$ cat src/rtl/tartaruga_pkg.sv
// -----------------------------------------------------------------------------
// tartaruga_pkg
// Shared types for the memory-side blocks of the cache subsystem.
//   bus32_t          : 32-bit bus address
//   line_t           : one 128-bit cache line
//   mem_arb_state_t  : states of the line-memory arbiter
// -----------------------------------------------------------------------------
package tartaruga_pkg;

   localparam int LINE_W = 128;

   typedef logic [31:0]       bus32_t;
   typedef logic [LINE_W-1:0] line_t;

   typedef enum logic [1:0] {
      IDLE     = 2'd0,
      ISSUE    = 2'd1,
      WAIT_RSP = 2'd2,
      RESP     = 2'd3
   } mem_arb_state_t;

endpackage

$ cat src/rtl/rr_arbiter.sv
// -----------------------------------------------------------------------------
// rr_arbiter
// Purely combinational round-robin pick. The search starts at index `ptr`
// and wraps modulo NUM_REQ; the first asserted request wins.
// Ports:
//   req     in  NUM_REQ : request vector
//   ptr     in  IDX_W   : highest-priority index for this pick (< NUM_REQ)
//   gnt     out NUM_REQ : one-hot grant (all zero when no request)
//   gnt_idx out IDX_W   : binary index of the winner (0 when no request)
//   any     out 1       : at least one request is asserted
// -----------------------------------------------------------------------------
module rr_arbiter #(
   parameter int  NUM_REQ = 2,
   localparam int IDX_W   = $clog2(NUM_REQ)
) (
   input  logic [NUM_REQ-1:0] req,
   input  logic [IDX_W-1:0]   ptr,
   output logic [NUM_REQ-1:0] gnt,
   output logic [IDX_W-1:0]   gnt_idx,
   output logic               any
);

   logic [IDX_W-1:0] cand;

   always_comb begin
      gnt     = '0;
      gnt_idx = '0;
      any     = 1'b0;
      cand    = '0;
      // Walk the requesters in priority order ptr, ptr+1, ... (wrapping);
      // the first hit is kept and later hits are ignored.
      for (int k = 0; k < NUM_REQ; k++) begin
         cand = IDX_W'((int'(ptr) + k) % NUM_REQ);
         if (!any && req[cand]) begin
            any     = 1'b1;
            gnt_idx = cand;
         end
      end
      if (any) begin
         gnt[gnt_idx] = 1'b1;
      end
   end

endmodule

$ cat src/rtl/mem_arbiter.sv
// -----------------------------------------------------------------------------
// mem_arbiter
// Shares one blocking line-memory port (one outstanding transaction) between
// NUM_REQ cache requesters with round-robin fairness. A granted request is
// latched, issued to memory, its response captured and returned to the
// requester that issued it before the next grant.
// Ports:
//   clk_i, rstn_i            : clock (rising edge), async active-low reset
//   req_valid_i/req_ready_o  : per-requester request handshake
//   req_addr_i/req_we_i/req_data_i : per-requester line address, write flag, write line
//   rsp_valid_o/rsp_ready_i  : per-requester response handshake (owner only)
//   rsp_addr_o/rsp_data_o    : shared response address / read line
//   mem_req_*                : request side of the memory wrapper
//   mem_rsp_*                : response side of the memory wrapper
//   err_o                    : sticky protocol error (unexpected or mismatched response)
// -----------------------------------------------------------------------------
module mem_arbiter
   import tartaruga_pkg::*;
#(
   parameter int NUM_REQ = 2
) (
   input  logic                      clk_i,
   input  logic                      rstn_i,

   input  logic [NUM_REQ-1:0]        req_valid_i,
   output logic [NUM_REQ-1:0]        req_ready_o,
   input  logic [NUM_REQ-1:0][31:0]  req_addr_i,
   input  logic [NUM_REQ-1:0]        req_we_i,
   input  logic [NUM_REQ-1:0][127:0] req_data_i,

   output logic [NUM_REQ-1:0]        rsp_valid_o,
   input  logic [NUM_REQ-1:0]        rsp_ready_i,
   output logic [31:0]               rsp_addr_o,
   output logic [127:0]              rsp_data_o,

   output logic                      mem_req_valid_o,
   input  logic                      mem_req_ready_i,
   output logic [31:0]               mem_addr_o,
   output logic                      mem_we_o,
   output logic [127:0]              mem_data_wr_o,

   input  logic                      mem_rsp_valid_i,
   output logic                      mem_rsp_ready_o,
   input  logic [31:0]               mem_rsp_addr_i,
   input  logic [127:0]              mem_data_line_i,

   output logic                      err_o
);

   localparam int IDX_W = $clog2(NUM_REQ);

   mem_arb_state_t   state_reg, state_next;
   logic [IDX_W-1:0] rr_ptr_reg;
   logic [IDX_W-1:0] owner_reg;
   bus32_t           addr_reg;
   logic             we_reg;
   line_t            data_reg;
   bus32_t           rsp_addr_reg;
   line_t            rsp_data_reg;
   logic             err_reg;

   logic [NUM_REQ-1:0] arb_gnt;
   logic [IDX_W-1:0]   arb_idx;
   logic               arb_any;
   logic               grant_fire;
   logic               rsp_capture;
   logic               err_set;
   logic [IDX_W-1:0]   rr_ptr_next;

   rr_arbiter #(
      .NUM_REQ (NUM_REQ)
   ) u_rr_arbiter (
      .req     (req_valid_i),
      .ptr     (rr_ptr_reg),
      .gnt     (arb_gnt),
      .gnt_idx (arb_idx),
      .any     (arb_any)
   );

   // Pointer moves just past the winner so that winner gets lowest priority next.
   assign rr_ptr_next = (arb_idx == IDX_W'(NUM_REQ - 1)) ? '0 : arb_idx + 1'b1;

   // Next-state and handshake outputs
   always_comb begin
      state_next      = state_reg;
      req_ready_o     = '0;
      rsp_valid_o     = '0;
      mem_req_valid_o = 1'b0;
      mem_rsp_ready_o = 1'b0;
      grant_fire      = 1'b0;
      rsp_capture     = 1'b0;
      case (state_reg)
         IDLE: begin
            // The grant is the handshake: ready only goes to a valid requester.
            if (arb_any) begin
               req_ready_o = arb_gnt;
               grant_fire  = 1'b1;
               state_next  = ISSUE;
            end
         end
         ISSUE: begin
            mem_req_valid_o = 1'b1;
            if (mem_req_ready_i) begin
               state_next = WAIT_RSP;
            end
         end
         WAIT_RSP: begin
            mem_rsp_ready_o = 1'b1;
            if (mem_rsp_valid_i) begin
               rsp_capture = 1'b1;
               state_next  = RESP;
            end
         end
         RESP: begin
            rsp_valid_o[owner_reg] = 1'b1;
            if (rsp_ready_i[owner_reg]) begin
               state_next = IDLE;
            end
         end
         default: begin
            state_next = IDLE;
         end
      endcase
   end

   // A response outside WAIT_RSP is dropped; a response for another address
   // is still delivered but flagged.
   assign err_set = (mem_rsp_valid_i && (state_reg != WAIT_RSP)) ||
                    (rsp_capture && (mem_rsp_addr_i != addr_reg));

   always_ff @(posedge clk_i or negedge rstn_i) begin
      if (!rstn_i) begin
         state_reg    <= IDLE;
         rr_ptr_reg   <= '0;
         owner_reg    <= '0;
         addr_reg     <= '0;
         we_reg       <= 1'b0;
         data_reg     <= '0;
         rsp_addr_reg <= '0;
         rsp_data_reg <= '0;
         err_reg      <= 1'b0;
      end else begin
         state_reg <= state_next;
         if (grant_fire) begin
            owner_reg  <= arb_idx;
            addr_reg   <= req_addr_i[arb_idx];
            we_reg     <= req_we_i[arb_idx];
            data_reg   <= req_data_i[arb_idx];
            rr_ptr_reg <= rr_ptr_next;
         end
         if (rsp_capture) begin
            rsp_addr_reg <= mem_rsp_addr_i;
            rsp_data_reg <= mem_data_line_i;
         end
         if (err_set) begin
            err_reg <= 1'b1;
         end
      end
   end

   assign mem_addr_o    = addr_reg;
   assign mem_we_o      = we_reg;
   assign mem_data_wr_o = data_reg;
   assign rsp_addr_o    = rsp_addr_reg;
   assign rsp_data_o    = rsp_data_reg;
   assign err_o         = err_reg;

endmodule

$ cat config.mk
export PLATFORM = ihp-sg13g2
export DESIGN_NAME = mem_arbiter
export DESIGN_NICKNAME = d
export VERILOG_FILES = /design/src/rtl/tartaruga_pkg.sv /design/src/rtl/rr_arbiter.sv /design/src/rtl/mem_arbiter.sv
export SDC_FILE = /design/constraint.sdc
export NUM_CORES = 1
export LEC_CHECK = 0
export ABC_CLOCK_PERIOD_IN_PS = 2700
export BUFFER_PORTS_ARGS = -buffer_cell sg13g2_buf_2
export CAP_MARGIN = 20
export CORE_MARGIN = 24
export CORE_UTILIZATION = 45
export CTS_BUF_LIST = sg13g2_buf_16
export DETAILED_ROUTE_END_ITERATION = 6
export PLACE_DENSITY = 0.78
export SYNTH_ARGS = -nofsm -noshare
export SYNTH_HDL_FRONTEND = slang
export SYNTH_SLANG_ARGS = --single-unit
$ cat constraint.sdc
create_clock -name clk_i -period 2.7 [get_ports clk_i]
set_input_delay 0.27 -clock clk_i [delete_from_list [all_inputs] [get_ports clk_i]]
set_output_delay 0.27 -clock clk_i [all_outputs]
set_load 0.02 [all_outputs]
$ cat ihp-sg13g2_excerpts/config.mk
# From ihp-sg13g2/config.mk (excerpt)
# A value set with ?= is a default, which the design's own settings replace.
export DONT_USE_CELLS += \
sg13g2_lgcp_1 \
sg13g2_sighold \
sg13g2_slgcp_1 \
sg13g2_dfrbp_2
export IO_PLACER_V ?= Metal2
export IO_PLACER_H ?= Metal3
export MIN_ROUTING_LAYER    ?= Metal2
export MAX_ROUTING_LAYER    ?= Metal5
$ cat ihp-sg13g2_excerpts/tech.lef
# From ihp-sg13g2/lef/sg13g2_tech.lef (excerpt)
LAYER Metal2
  TYPE ROUTING ;
  DIRECTION VERTICAL ;
  PITCH 0.48 ;
  WIDTH 0.20 ;
END Metal2
LAYER Metal3
  TYPE ROUTING ;
  DIRECTION HORIZONTAL ;
  PITCH 0.42 ;
  WIDTH 0.20 ;
END Metal3
LAYER Metal4
  TYPE ROUTING ;
  DIRECTION VERTICAL ;
  PITCH 0.48 ;
  WIDTH 0.20 ;
END Metal4
LAYER Metal5
  TYPE ROUTING ;
  DIRECTION HORIZONTAL ;
  PITCH 0.42 ;
  WIDTH 0.20 ;
END Metal5
# From ihp-sg13g2/lef/sg13g2_stdcell.lef (excerpt)
SITE CoreSite
  CLASS CORE ;
  SIZE 0.48 BY 3.78 ;
END CoreSite
$ cat ihp-sg13g2_excerpts/setRC.tcl
# From ihp-sg13g2/setRC.tcl (excerpt)
# kohm/um and pF/um, for estimates until the routed wires are extracted.
set_layer_rc -layer Metal2 -resistance 2.53519E-03 -capacitance 1.69121E-04
set_layer_rc -layer Metal3 -resistance 1.54329E-03 -capacitance 1.82832E-04
set_layer_rc -layer Metal4 -resistance 6.31424E-04 -capacitance 1.66454E-04
set_layer_rc -layer Metal5 -resistance 6.84051E-04 -capacitance 8.57431E-05
set_wire_rc -signal -resistance 2.07259E-03 -capacitance 1.73072E-04
set_wire_rc -clock -resistance 2.48603E-03 -capacitance 1.44812E-04
$ cat ihp-sg13g2_excerpts/cells.lib
/* An excerpt, not the whole library; the values are those that the flow read. It holds, for a
   selection of cell families, the type with the most instances after synthesis of run 1. It also
   covers part of the worst setup path after layout of run 1. Some of that path's arcs have their
   delay table, in full. Everything else is left out. */
/* ihp-sg13g2/lib/sg13g2_stdcell_typ_1p20V_25C.lib */
library (sg13g2_stdcell_typ_1p20V_25C) {
  delay_model : table_lookup;
  capacitive_load_unit (1,pf);
  leakage_power_unit : "1pW";
  time_unit : "1ns";
  voltage_unit : "1V";
  nom_temperature : 25;
  nom_voltage : 1.2;
  operating_conditions (sg13g2_stdcell_typ_1p20V_25C) {
    process : 1;
    temperature : 25;
    voltage : 1.2;
  }
  lu_table_template (TIMING_DELAY_7x7ds1) {
    variable_1 : input_net_transition;
    variable_2 : total_output_net_capacitance;
  }
  cell (sg13g2_a22oi_1) {
    area : 10.8486;
    cell_leakage_power : 138.865;
    pin (Y) {
      direction : "output";
      function : "!((A1*A2)+(B1*B2))";
    }
    pin (A1) {
      direction : "input";
      capacitance : 0.00310361;
    }
    pin (A2) {
      direction : "input";
      capacitance : 0.00309569;
    }
    pin (B1) {
      direction : "input";
      capacitance : 0.00303787;
    }
    pin (B2) {
      direction : "input";
      capacitance : 0.00301539;
    }
  }
  cell (sg13g2_buf_2) {
    area : 9.072;
    pin (X) {
      direction : "output";
      function : "A";
      timing () {
        related_pin : "A";
        timing_sense : positive_unate;
        timing_type : combinational;
        cell_fall (TIMING_DELAY_7x7ds1) {
          index_1 ("0.0186, 0.0966, 0.174, 0.3294, 0.6408, 1.263, 2.5074");
          index_2 ("0.001, 0.0468, 0.078, 0.1296, 0.216, 0.36, 0.6");
          values ( \
            "0.0610477, 0.122568, 0.157706, 0.215185, 0.311077, 0.470558, 0.736255", \
            "0.0973287, 0.160149, 0.195372, 0.252816, 0.348678, 0.508213, 0.773823", \
            "0.121182, 0.185907, 0.221283, 0.278717, 0.374545, 0.533945, 0.799671", \
            "0.154834, 0.224317, 0.259635, 0.317004, 0.4127, 0.572011, 0.837483", \
            "0.200369, 0.278554, 0.314848, 0.371552, 0.466412, 0.625818, 0.890958", \
            "0.25536, 0.348347, 0.386094, 0.442896, 0.537948, 0.696205, 0.961124", \
            "0.323575, 0.436744, 0.478766, 0.539276, 0.635419, 0.794093, 1.05872" \
          );
        }
      }
    }
    pin (A) {
      direction : "input";
      capacitance : 0.00261926;
    }
  }
  cell (sg13g2_dfrbpq_1) {
    area : 48.9888;
    cell_leakage_power : 510.516;
    pin (Q) {
      direction : "output";
      function : "IQ";
    }
    pin (CLK) {
      direction : "input";
      capacitance : 0.00276968;
    }
    pin (D) {
      direction : "input";
      capacitance : 0.00141962;
    }
    pin (RESET_B) {
      direction : "input";
      capacitance : 0.00508666;
    }
    ff (IQ,IQN) {
      clear : "RESET_B'";
      clocked_on : "CLK";
      next_state : "D";
    }
  }
  cell (sg13g2_mux2_1) {
    area : 18.144;
    cell_leakage_power : 246.339;
    pin (X) {
      direction : "output";
      function : "(!S*A0)+(S*A1)";
    }
    pin (A0) {
      direction : "input";
      capacitance : 0.00278055;
    }
    pin (A1) {
      direction : "input";
      capacitance : 0.00288461;
    }
    pin (S) {
      direction : "input";
      capacitance : 0.00505031;
    }
  }
  cell (sg13g2_nand2_1) {
    area : 7.2576;
    cell_leakage_power : 81.2456;
    pin (Y) {
      direction : "output";
      function : "!(A*B)";
      timing () {
        related_pin : "B";
        timing_sense : negative_unate;
        timing_type : combinational;
        cell_fall (TIMING_DELAY_7x7ds1) {
          index_1 ("0.0186, 0.0966, 0.174, 0.3294, 0.6408, 1.263, 2.5074");
          index_2 ("0.001, 0.0234, 0.039, 0.0648, 0.108, 0.18, 0.3");
          values ( \
            "0.0350609, 0.128175, 0.191859, 0.297118, 0.473446, 0.766725, 1.25585", \
            "0.0596944, 0.16506, 0.229528, 0.335047, 0.5114, 0.805367, 1.2942", \
            "0.0739712, 0.196359, 0.264002, 0.370969, 0.547623, 0.84148, 1.33094", \
            "0.0923331, 0.247586, 0.323694, 0.43819, 0.618674, 0.913244, 1.40263", \
            "0.116725, 0.327295, 0.421046, 0.55329, 0.750662, 1.05624, 1.54838", \
            "0.151386, 0.445147, 0.56843, 0.735453, 0.970356, 1.31214, 1.83084", \
            "0.202186, 0.606791, 0.781096, 1.00635, 1.30755, 1.72415, 2.31785" \
          );
        }
      }
    }
    pin (A) {
      direction : "input";
      capacitance : 0.00288593;
    }
    pin (B) {
      direction : "input";
      capacitance : 0.00297812;
    }
  }
  cell (sg13g2_nor2b_2) {
    area : 12.7008;
    pin (Y) {
      direction : "output";
      function : "!(A+!B_N)";
      timing () {
        related_pin : "A";
        timing_sense : negative_unate;
        timing_type : combinational;
        cell_rise (TIMING_DELAY_7x7ds1) {
          index_1 ("0.0186, 0.0966, 0.174, 0.3294, 0.6408, 1.263, 2.5074");
          index_2 ("0.001, 0.0468, 0.078, 0.1296, 0.216, 0.36, 0.6");
          values ( \
            "0.0307219, 0.166918, 0.257092, 0.405377, 0.653767, 1.06762, 1.75655", \
            "0.0513053, 0.202243, 0.292557, 0.441398, 0.690123, 1.10406, 1.79484", \
            "0.0617032, 0.235822, 0.327424, 0.476224, 0.724669, 1.13937, 1.82792", \
            "0.0761514, 0.293664, 0.394833, 0.548381, 0.797729, 1.21153, 1.90119", \
            "0.0947806, 0.380969, 0.505954, 0.681406, 0.944173, 1.36145, 2.05083", \
            "0.118572, 0.500238, 0.662401, 0.883606, 1.19224, 1.64553, 2.34493", \
            "0.148311, 0.654464, 0.874507, 1.16672, 1.56439, 2.11179, 2.89584" \
          );
        }
      }
    }
    pin (A) {
      direction : "input";
      capacitance : 0.00567165;
    }
    pin (B_N) {
      direction : "input";
      capacitance : 0.00268047;
    }
  }
}
Use of the excerpt's cells after synthesis of run 1
Instances and area: dfrbpq_1 (count 326, area of all instances 15970.3 um^2); nand2_1 (count 325, area of all instances 2358.7 um^2); a22oi_1 (count 162, area of all instances 1757.5 um^2); mux2_1 (count 160, area of all instances 2903.0 um^2); buf_2 (count 24, area of all instances 217.7 um^2); nor2b_2 (count 1, area of all instances 12.7 um^2); types not in the excerpt (15) (count 115, area of all instances 1649.3 um^2); total (count 1113, area of all instances 24869.3 um^2).

Cell delays on the worst setup path of the routed design of run 1
Extracted parasitics: loads include the wires, and delays are computed at the effective capacitance, not at the whole load.

Path type: register to register. Clock arrival at the launching flip-flop: 0.2678 ns.

Arcs: dfrbpq_1 (pins CLK->Q, edge in and out rise->fall, wire delay to the input 0.0000 ns, input transition 0.0257 ns, fanout 2, load capacitance 0.0077 pF, arc delay 0.1742 ns, output arrival 0.4419 ns); buf_1 (pins A->X, edge in and out fall->fall, wire delay to the input 0.0001 ns, input transition 0.0327 ns, fanout 8, load capacitance 0.0330 pF, arc delay 0.1354 ns, output arrival 0.5773 ns); nor2b_2 (pins A->Y, edge in and out fall->rise, wire delay to the input 0.0002 ns, input transition 0.1077 ns, fanout 3, load capacitance 0.0304 pF, arc delay 0.1511 ns, output arrival 0.7286 ns); nand2_1 (pins B->Y, edge in and out rise->fall, wire delay to the input 0.0014 ns, input transition 0.1488 ns, fanout 7, load capacitance 0.0686 pF, arc delay 0.3740 ns, output arrival 1.1041 ns); buf_2 (pins A->X, edge in and out fall->fall, wire delay to the input 0.0016 ns, input transition 0.3906 ns, fanout 7, load capacitance 0.0400 pF, arc delay 0.2239 ns, output arrival 1.3295 ns); buf_1 (pins A->X, edge in and out fall->fall, wire delay to the input 0.0003 ns, input transition 0.0830 ns, fanout 7, load capacitance 0.0400 pF, arc delay 0.1730 ns, output arrival 1.5029 ns); buf_1 (pins A->X, edge in and out fall->fall, wire delay to the input 0.0005 ns, input transition 0.1289 ns, fanout 8, load capacitance 0.0548 pF, arc delay 0.2206 ns, output arrival 1.7240 ns); mux2_1 (pins S->X, edge in and out fall->rise, wire delay to the input 0.0013 ns, input transition 0.1742 ns, fanout 1, load capacitance 0.0112 pF, arc delay 0.2011 ns, output arrival 1.9264 ns).

Data arrival time: 1.9266 ns. Data required time: 2.8436 ns. Setup slack: 0.9170 ns.

==> run metrics, run 1 <==
Antenna Cells=0; DP HPWL=75.0 mm; pin count of the biggest net entering global routing=9; Sequential Power Share=around 49%; area fraction in compound gates after synthesis=7.39%; layout cell share with drive strength beyond 1=42.5%; Netlist cell types=21; Worst-path clk slew=approximately 0.03 ns; Max-Cap Viols=0; Post-Syn Instances=1113; Worst Hold Class=input pin to flop; drt pass-1 iters=5; Root Buffer=buf_16; DRC=0; Netlist Area Pre-Place=24900 µm²; die footprint=around 80000 µm²; Mapped Nets=1603; Yosys reg bits=326; outcome=completed; WL final=between 80 and 90 mm; relative slew slack=84.4%; Max Slew Vio Count=0; routed wl Metal3=38.2 mm; min cycle time layout=1.78 ns; first-pass GRT wire length=119 mm; number of fill cells=2480; TritonCTS Sinks=roughly 330; H-Tree Depth=3; simple logic cell fraction of the synthesized area=just over 10%; Worst Setup Start Kind=flop; internal power=15700 µW; Post-CTS Resized=0; total gr overflow=0; Metal2 wire length=46.3 mm; initial antenna violation count=0; total number of vias=approximately 13000; Nets=2564; Post-CTS Setup Bufs=0; # placed instances=2022; CTS max path bufs=3; initial core utilization=46.0%; yosys warns=1; crit end category=flop; WP data required=2.84 ns; Worst-Margin Slew=around 0.4 ns; drt via density=6.18; Switch Pwr=6380 µW; CTS Hold Buffers Added=0; clock share of power=20.6%; die height=approximately 280 µm; Mean Syn Cell Area=22.3 µm²; worst-path fanout max=8; fraction of power consumed by combinational cells=30.7%; Area growth, synth to finish=40.8%; Initial DRC Count=911; Avg WL per Cell=42.1 µm; # setup viols final=0; Power Dens Cells=between 600 and 700 nW/µm²; RSZ-0062 raised after global routing=no; final worst clock skew=slightly below 0.009 ns; Leakage=1.51 µW; largest family of logic cells by synthesized area=multiplexers; setup ws final=0.917 ns; vias in the first global route=13300; row count=61; post-route ant nets=0; Core ar.=54100 µm²; Synth Flop Type=dfrbpq_1; Max Clk Rate=between 500 and 600 MHz; Period Utilization, post-route=66.0%; max-fanout violation count=0; post-synthesis mux area share=11.7%; die span in x=between 200 and 300 µm; Clk Latency, worst-skew pair=between 0.2 and 0.3 ns; critical path class=flop to flop; VDD IR-drop max=roughly 18 mV; sw frac=28.9%; PortBufs=between 800 and 900; io pins=818; gr usage total=a little over an eighth; TritonCTS Buffers=50; Finished Layout Cells=2080; GPL Wtd Cong=0.657; tap cells=0; final hold viol count=0; xor/xnor cell area share of the yosys netlist=between 1.5 and 2%; Setup TNS=0 ns; sequential area share after synthesis=64.2%; pre-CTS WS=0.845 ns; TritonCTS clock tree=built; DR WL Metal4=2.99 mm; Worst EP arrival=roughly 1.9 ns
## layout by cell type, fill, tap and decap left out, drive strengths merged
master	instances
xor2	23
nor2b	4
dfrbpq	326
mux2	160
nand4	4
nand2	325
xnor2	10
nor4	6
and3	1
a21oi	4
inv	4
o21ai	2
a22oi	162
a21o	2
buf	1040
nor3	3
nor2	4
## Yosys cell counts, types with 6 or more instances
cell / instances / share of area (%)
a22oi_1: 162 / 7.1
buf_1: 9 / 0.26
buf_2: 24 / 0.88
buf_4: 18 / 1.1
buf_8: 23 / 2.2
dfrbpq_1: 326 / 64
mux2_1: 160 / 12
nand2_1: 325 / 9.5
nor4_1: 6 / 0.26
xnor2_1: 10 / 0.58
xor2_1: 23 / 1.3
## worst paths after layout
| check | start | endpoint | slack (ns) | cells after the start |
|---|---|---|---|---|
| setup / recovery | state_reg[0] | rsp_data_o[126] | 0.92 | 7 |
| hold / removal | req_data_i[208] | mem_data_wr_o[80] | 0.19 | 3 |
| setup reg to reg | state_reg[0] | rsp_data_o[126] | 0.92 | 7 |
| hold reg to reg | mem_data_wr_o[41] | mem_data_wr_o[41] | 0.28 | 2 |
| max in group asynchronous | rstn_i | rsp_data_o[13] | 1.54 | 5 |
| min in group asynchronous | rstn_i | mem_data_wr_o[85] | 0.31 | 1 |
## per-stage QoR
| step | utilization, % | instance area (µm²) | hold slack, ns | total power, µW |
|---|---|---|---|---|
| after floorplan | - | 24900 | 0.293 | 14200 |
| after global placement | 59.9 | 32400 | 0.269 | 17300 |
| after detailed placement | 59.9 | 32400 | 0.273 | 17500 |
| after CTS | 64.7 | 35000 | 0.146 | 22100 |
| after global routing | 64.7 | 35000 | 0.145 | 22800 |
| final | 64.7 | 35000 | 0.192 | 22000 |
## per-layer routing
| layer | GRT usage, % | vias to the layer above | share of wire (%) |
|---|---|---|---|
| Metal1 | - | 6089 | - |
| Metal2 | 34.2 | 6368 | 53 |
| Metal3 | 21.2 | 402 | 44 |
| Metal4 | 0.409 | 0 | 3.4 |
| Metal5 | 0 | - | 0 |
## area by class of cell
| cell class | instances | area, µm² | area share (%) |
|---|---|---|---|
| multi-input combinational | 710 | 7800 | 22.3 |
| inverter | 3 | 16.3 | 0.0466 |
| sequential | 326 | 16000 | 45.6 |
| clock inverter | 1 | 7.26 | 0.0207 |
| timing repair buffer | 983 | 8650 | 24.7 |
| clock buffer | 57 | 2590 | 7.38 |
## worst max-delay path: stages (launching register included)
cell and delay, ns:
dfrbpq_1 0.17, buf_1 0.14, nor2b_2 0.15, nand2_1 0.37, buf_2 0.22, buf_1 0.17
buf_1 0.22, mux2_1 0.20
## power groups by stage
stage	registers, µW	clock network, µW	logic, µW
finish	10700	4550	6760
global route	10900	4720	7190
CTS	10700	4550	6760
detailed placement	10700	0	6710
global placement	10700	0	6600
floorplan	11800	0	2350
## logic make-up (layout without fill, tap and decap cells)
| logic type | Yosys count | in the layout |
|---|---|---|
| flops | 326 | 326 |
| mux | 160 | 160 |
| simple gates | 347 | 347 |
| buf+inv | 77 | 1044 |
| xor+xnor | 33 | 33 |
| compound gates | 170 | 170 |
(Power assumes the default switching activity.)
==> run 2: changes to the inputs <==
--- a/config.mk
+++ b/config.mk
@@ -5,14 +5,14 @@
 export SDC_FILE = /design/constraint.sdc
 export NUM_CORES = 1
 export LEC_CHECK = 0
-export ABC_CLOCK_PERIOD_IN_PS = 2700
+export ABC_CLOCK_PERIOD_IN_PS = 1620
 export BUFFER_PORTS_ARGS = -buffer_cell sg13g2_buf_2
 export CAP_MARGIN = 20
 export CORE_MARGIN = 24
-export CORE_UTILIZATION = 45
+export CORE_UTILIZATION = 42
 export CTS_BUF_LIST = sg13g2_buf_16
 export DETAILED_ROUTE_END_ITERATION = 6
-export PLACE_DENSITY = 0.78
+export PLACE_DENSITY = 0.77
 export SYNTH_ARGS = -nofsm -noshare
 export SYNTH_HDL_FRONTEND = slang
 export SYNTH_SLANG_ARGS = --single-unit
==> constraint.sdc (replaced) <==
create_clock -name clk_i -period 1.62 [get_ports clk_i]
set_input_delay 0.162 -clock clk_i [delete_from_list [all_inputs] [get_ports clk_i]]
set_output_delay 0.162 -clock clk_i [all_outputs]
set_load 0.02 [all_outputs]
==> run 2 against run 1 <==
- power increased by 67%
- final cell count increased by 1.8%
- count of clock-buffer cells in the layout unchanged
- worst hold slack got worse by 0.11 ns
- core utilization decreased by 3.5 points
- clock power is 66% higher
- combinational power grew 67%
- die area grew 5.9%
- sequential share of layout area decreased by 0.55 points
- non-clock buffer count rose by 38
- clock skew is 0.0035 ns lower
- global-route usage is 0.95 points lower
- highest routed layer is now Metal5
==> run metrics, run 2 (synthesis results as in run 1) <==
outcome=completed; drt pass-1 iters=4 (-1); DRC=0 (unchanged); Metal2 wire length=44.6 mm (-3.7%); VDD IR-drop max=33.2 mV (+90%); first-pass GRT wire length=117 mm (-1.6%); WP data required=1.46 ns (-1.38 ns); Core ar.=58000 µm² (+7.1%); final hold viol count=0 (unchanged); worst-path fanout max=8 (unchanged); critical path class=flop to output pin; die height=291 µm (+2.9%); min cycle time layout=around 1.5 ns; Setup TNS=0 ns (unchanged); number of fill cells=2832 (+14%); Power Dens Cells=1040 nW/µm² (+65%); final worst clock skew=0.00517 ns (-0.00348 ns); Max Clk Rate=687 MHz; Post-CTS Resized=0 (unchanged); die span in x=291 µm (+2.9%); Clk Latency, worst-skew pair=0.27 ns (about the same); TritonCTS clock tree=built; io pins=818 (unchanged); row count=63 (+3.3%); Worst Setup Start Kind=flop; Leakage=1.72 µW (+14%); die footprint=84900 µm² (+5.9%); gr usage total=12.7% (-0.95 points); total number of vias=12700 (-1.1%); post-route ant nets=0 (unchanged); Fin Hold WS=0.0837 ns (-0.108 ns); Worst-Margin Slew=0.312 ns (-0.0787 ns); PortBufs=817 (unchanged); crit end category=output pin; Max Slew Vio Count=0 (unchanged); RSZ-0062 raised after global routing=no; initial antenna violation count=0 (unchanged); Period Utilization, post-route=89.9%; GPL Wtd Cong=0.656 (-0.18%); routed wl Metal3=38.7 mm (+1.1%); Antenna Cells=0 (unchanged); relative slew slack=87.6% (+3.1 points); CTS max path bufs=3 (unchanged); CTS Hold Buffers Added=0 (unchanged); TritonCTS Sinks=326 (unchanged); commonest non-fill, non-tap cell in the layout=buf_2; Area growth, synth to finish=42.5%; Worst EP arrival=1.29 ns (-0.64 ns); pin count of the biggest net entering global routing=9 (unchanged); Post-CTS Setup Bufs=0 (unchanged); total gr overflow=0 (unchanged); WL final=86.5 mm (-1.3%); vias in the first global route=13200 (-0.52%); DR WL Metal4=3.10 mm (+3.5%); Nets=2602 (+1.5%); H-Tree Depth=3 (unchanged); drt via density=6.01 (-2.8%); Avg WL per Cell=40.8 µm (-3.1%); most frequent cells in the layout=buf_2, dfrbpq_1, nand2_1; TritonCTS Buffers=50 (unchanged); layout cell share with drive strength beyond 1=43.1% (+0.51 points); initial core utilization=42.9% (-3.0 points); Worst-path clk slew=0.02 ns (about the same); Initial DRC Count=856 (-6.0%); Worst Hold Class=input pin to flop; max-fanout violation count=0 (unchanged); # setup viols final=0 (unchanged); tap cells=0 (unchanged); Max-Cap Viols=0 (unchanged); DP HPWL=74.4 mm (-0.83%); Root Buffer=buf_16
[run 2: routing by layer]
metal	global-route usage (%)	part of all wire (%)	vias up
Metal3	20.4	45	386
Metal4	0.374	3.6	4
Metal1	-	-	6160
Metal2	31.0	52	6172
Metal5	0	0.029	-
[run 2: layout make-up]
cell class / instances / area (µm²) / area share [%]
sequential: 326 / 16000 / 45.0
timing repair buffer: 1021 / 9070 / 25.6
multi-input combinational: 710 / 7810 / 22.0
clock buffer: 57 / 2590 / 7.29
inverter: 3 / 16.3 / 0.0461
clock inverter: 1 / 7.26 / 0.0205
[run 2: final timing paths]
kind / from / to / slack (ns) / depth (start not counted)
worst max-delay path: state_reg[1] / req_ready_o[1] / 0.16 / 6
worst min-delay path: mem_data_line_i[46] / rsp_data_o[46] / 0.08 / 2
worst max register to register: state_reg[1] / mem_data_wr_o[89] / 0.20 / 8
worst min register to register: mem_data_wr_o[77] / mem_data_wr_o[77] / 0.28 / 2
max in group asynchronous: rstn_i / mem_data_wr_o[66] / 0.74 / 5
min in group asynchronous: rstn_i / rsp_addr_o[16] / 0.26 / 2
[run 2: power breakdown]
group	switching (µW)	total [µW]	internal [µW]
sequential	1500	17900	16400
combinational	6600	11300	4740
clock	2440	7550	5110
[run 2: stage by stage]
stage,cells,utilization (%),setup WS [ns],area (µm²),total power [µW]
after floorplan,1113,-,0.584,24900,23700
after global placement,2058,56.7,0.285,32800,28900
after detailed placement,2060,56.7,0.217,32900,29200
after CTS,2118,61.2,0.0501,35400,36800
after global routing,2118,61.2,0.0110,35500,38100
final,2118,61.2,0.164,35500,36800
[run 2: worst max-delay path, cell delays in order (launching register included)]
cell	delay, ns
dfrbpq_1	0.21
buf_1	0.15
nor3_2	0.15
buf_8	0.13
buf_8	0.09
buf_1	0.15
buf_2	0.14
==> run 3: changes to the inputs <==
--- a/config.mk
+++ b/config.mk
@@ -12,7 +12,7 @@
 export CORE_UTILIZATION = 42
 export CTS_BUF_LIST = sg13g2_buf_16
 export DETAILED_ROUTE_END_ITERATION = 6
-export PLACE_DENSITY = 0.77
+export PLACE_DENSITY = 0.76
 export SYNTH_ARGS = -nofsm -noshare
 export SYNTH_HDL_FRONTEND = slang
 export SYNTH_SLANG_ARGS = --single-unit
==> run 3 against run 2 <==
- die area unchanged
- worst hold slack worse by 0.0047 ns
- global-route usage hardly changed
- first-iteration DRC count down 18%
- cell area shrank 0.17%
- clock skew up 0.00073 ns
- wire length is essentially flat
- maximum frequency fell by 1.4%
==> run metrics, run 3 (synthesis results as in run 1) <==
pin count of the biggest net entering global routing=9 (unchanged); TritonCTS Buffers=50 (unchanged); crit end category=output pin; gr usage total=12.7% (+0.031 points); initial antenna violation count=0 (unchanged); die span in x=291 µm (unchanged); min-delay src=mem_data_line_i[52]; Max Slew Vio Count=0 (unchanged); TritonCTS Sinks=326 (unchanged); VDD IR-drop max=37.7 mV (+13%); layout cell share with drive strength beyond 1=43.2% (+0.17 points); Max-Cap Viols=0 (unchanged); PortBufs=817 (unchanged); Worst Hold Class=input pin to flop; critical path class=flop to output pin; DRC=0 (unchanged); H-Tree Depth=3 (unchanged); Worst Setup Start Kind=flop; Worst EP arrival=1.32 ns (+0.03 ns); final hold viol count=0 (unchanged); Period Utilization, post-route=91.2% (+1.3 points); Antenna Cells=0 (unchanged); total number of vias=12600 (-1.2%); drt via density=5.97 (-0.60%); final core occ=61.1% (-0.11 points); die height=291 µm (unchanged); Max Clk Rate=677 MHz (-1.4%); worst-path fanout max=8 (unchanged); Area growth, synth to finish=42.3%; first-pass GRT wire length=117 mm (-0.29%); Hold Path Stages=2 (unchanged); Worst-path clk slew=0.02 ns (about the same); die footprint=84900 µm² (unchanged); RSZ-0062 raised after global routing=no; commonest non-fill, non-tap cell in the layout=buf_2; worst reg2reg path depth=8 (unchanged); tap cells=0 (unchanged); WP data required=1.46 ns (about the same); Hold Path Sink=rsp_data_o[52]; final worst clock skew=0.00590 ns (+0.000733 ns); Avg WL per Cell=41.1 µm (+0.68%); Clk Latency, worst-skew pair=0.28 ns (about the same); outcome=completed; CTS max path bufs=3 (unchanged); DP HPWL=74.3 mm (-0.14%); min cycle time layout=1.48 ns (+0.0210 ns); initial core utilization=42.9% (unchanged); relative slew slack=88.2% (+0.64 points); Core ar.=58000 µm² (unchanged); CTS Hold Buffers Added=0 (unchanged); max-fanout violation count=0 (unchanged); vias in the first global route=13300 (+0.56%); worst reg2reg path startpoint=state_reg[1]; Nets=2589 (-0.50%); Worst-Margin Slew=0.296 ns (-0.0161 ns); row count=63 (unchanged); Initial DRC Count=698 (-18%); Power Dens Cells=1040 nW/µm² (+0.24%); io pins=818 (unchanged); RR Endpoint=mem_data_wr_o[70]; GPL Wtd Cong=0.661 (+0.87%); WL final=86.5 mm (about the same); Post-CTS Setup Bufs=0 (unchanged); Root Buffer=buf_16; total gr overflow=0 (unchanged); TritonCTS clock tree=built; Setup TNS=0 ns (unchanged); most frequent cells in the layout=buf_2, dfrbpq_1, nand2_1; Leakage=1.72 µW (+0.28%); internal reg-to-reg setup slack=0.24 ns (+0.04 ns); number of fill cells=2841 (+0.32%); post-route ant nets=0 (unchanged); drt pass-1 iters=5 (+1); # setup viols final=0 (unchanged)
[run 3: cell count changes in the layout (fill, tap and decap cells not counted), sizes merged]
| cell | before | now |
|---|---|---|
| buf | 1078 | 1065 |
[run 3: area by class of cell]
type / instances / area (µm²) / share of cell area [%]
clock buffers: 57 / 2590 / 7.30
flip-flops and latches: 326 / 16000 / 45.1
multi-input cells: 710 / 7800 / 22.0
repair buffers: 1008 / 9020 / 25.5
clock inverters: 1 / 7.26 / 0.0205
inverters: 3 / 16.3 / 0.0461
[run 3: how the worst max path moves through the flow]
stage	slack [ns]	startpoint	cells after the start	endpoint
after detailed placement	0.25	req_valid_i[1]	8	mem_data_wr_o[70]
after CTS	0.06	state_reg[1]	6	req_ready_o[1]
after global routing	0.03	state_reg[1]	6	req_ready_o[1]
after global placement	0.28	mem_rsp_addr_i[5]	6	err_o
after floorplan	0.58	state_reg[1]	7	rsp_addr_o[0]
final	0.14	state_reg[1]	6	req_ready_o[1]
[run 3: repair_timing]
| item | in CTS | in global routing |
|---|---|---|
| setup endpoints to repair | 0 | 1 |
| resized for setup | 0 | 1 |
| hold endpoints to repair | 0 | 0 |
[run 3: critical path, cell delays in order, from the launching register on]
cell and delay [ns]:
dfrbpq_1 0.20, buf_1 0.15, nor3_1 0.18, buf_8 0.14
buf_4 0.12, buf_2 0.13, buf_2 0.12
[run 3: metrics by stage]
stage,total power (µW),worst slack (ns),area [µm²],cells,hold WS [ns]
global placement,28900,0.276,32800,2047,0.268
global route,38200,0.0281,35400,2105,0.00727
finish,36800,0.143,35400,2105,0.0790
detailed placement,29200,0.248,32800,2047,0.272
CTS,36800,0.0562,35400,2105,0.0185
floorplan,23700,0.584,24900,1113,0.259
[run 3: report_power, final]
part	switching [µW]	total, µW	internal [µW]
Sequential	1530	17900	16400
Combinational	6580	11300	4730
Clock	2460	7580	5110
Total	10600	36800	26200
[run 3: per-layer routing]
layer / routed length, µm / up-vias / GRT usage [%]
Metal2: 43800 / 6120 / 30.1
Metal4: 2390 / 0 / 0.359
Metal5: 0 / - / 0
Metal1: - / 6142 / -
Metal3: 40300 / 306 / 21.2
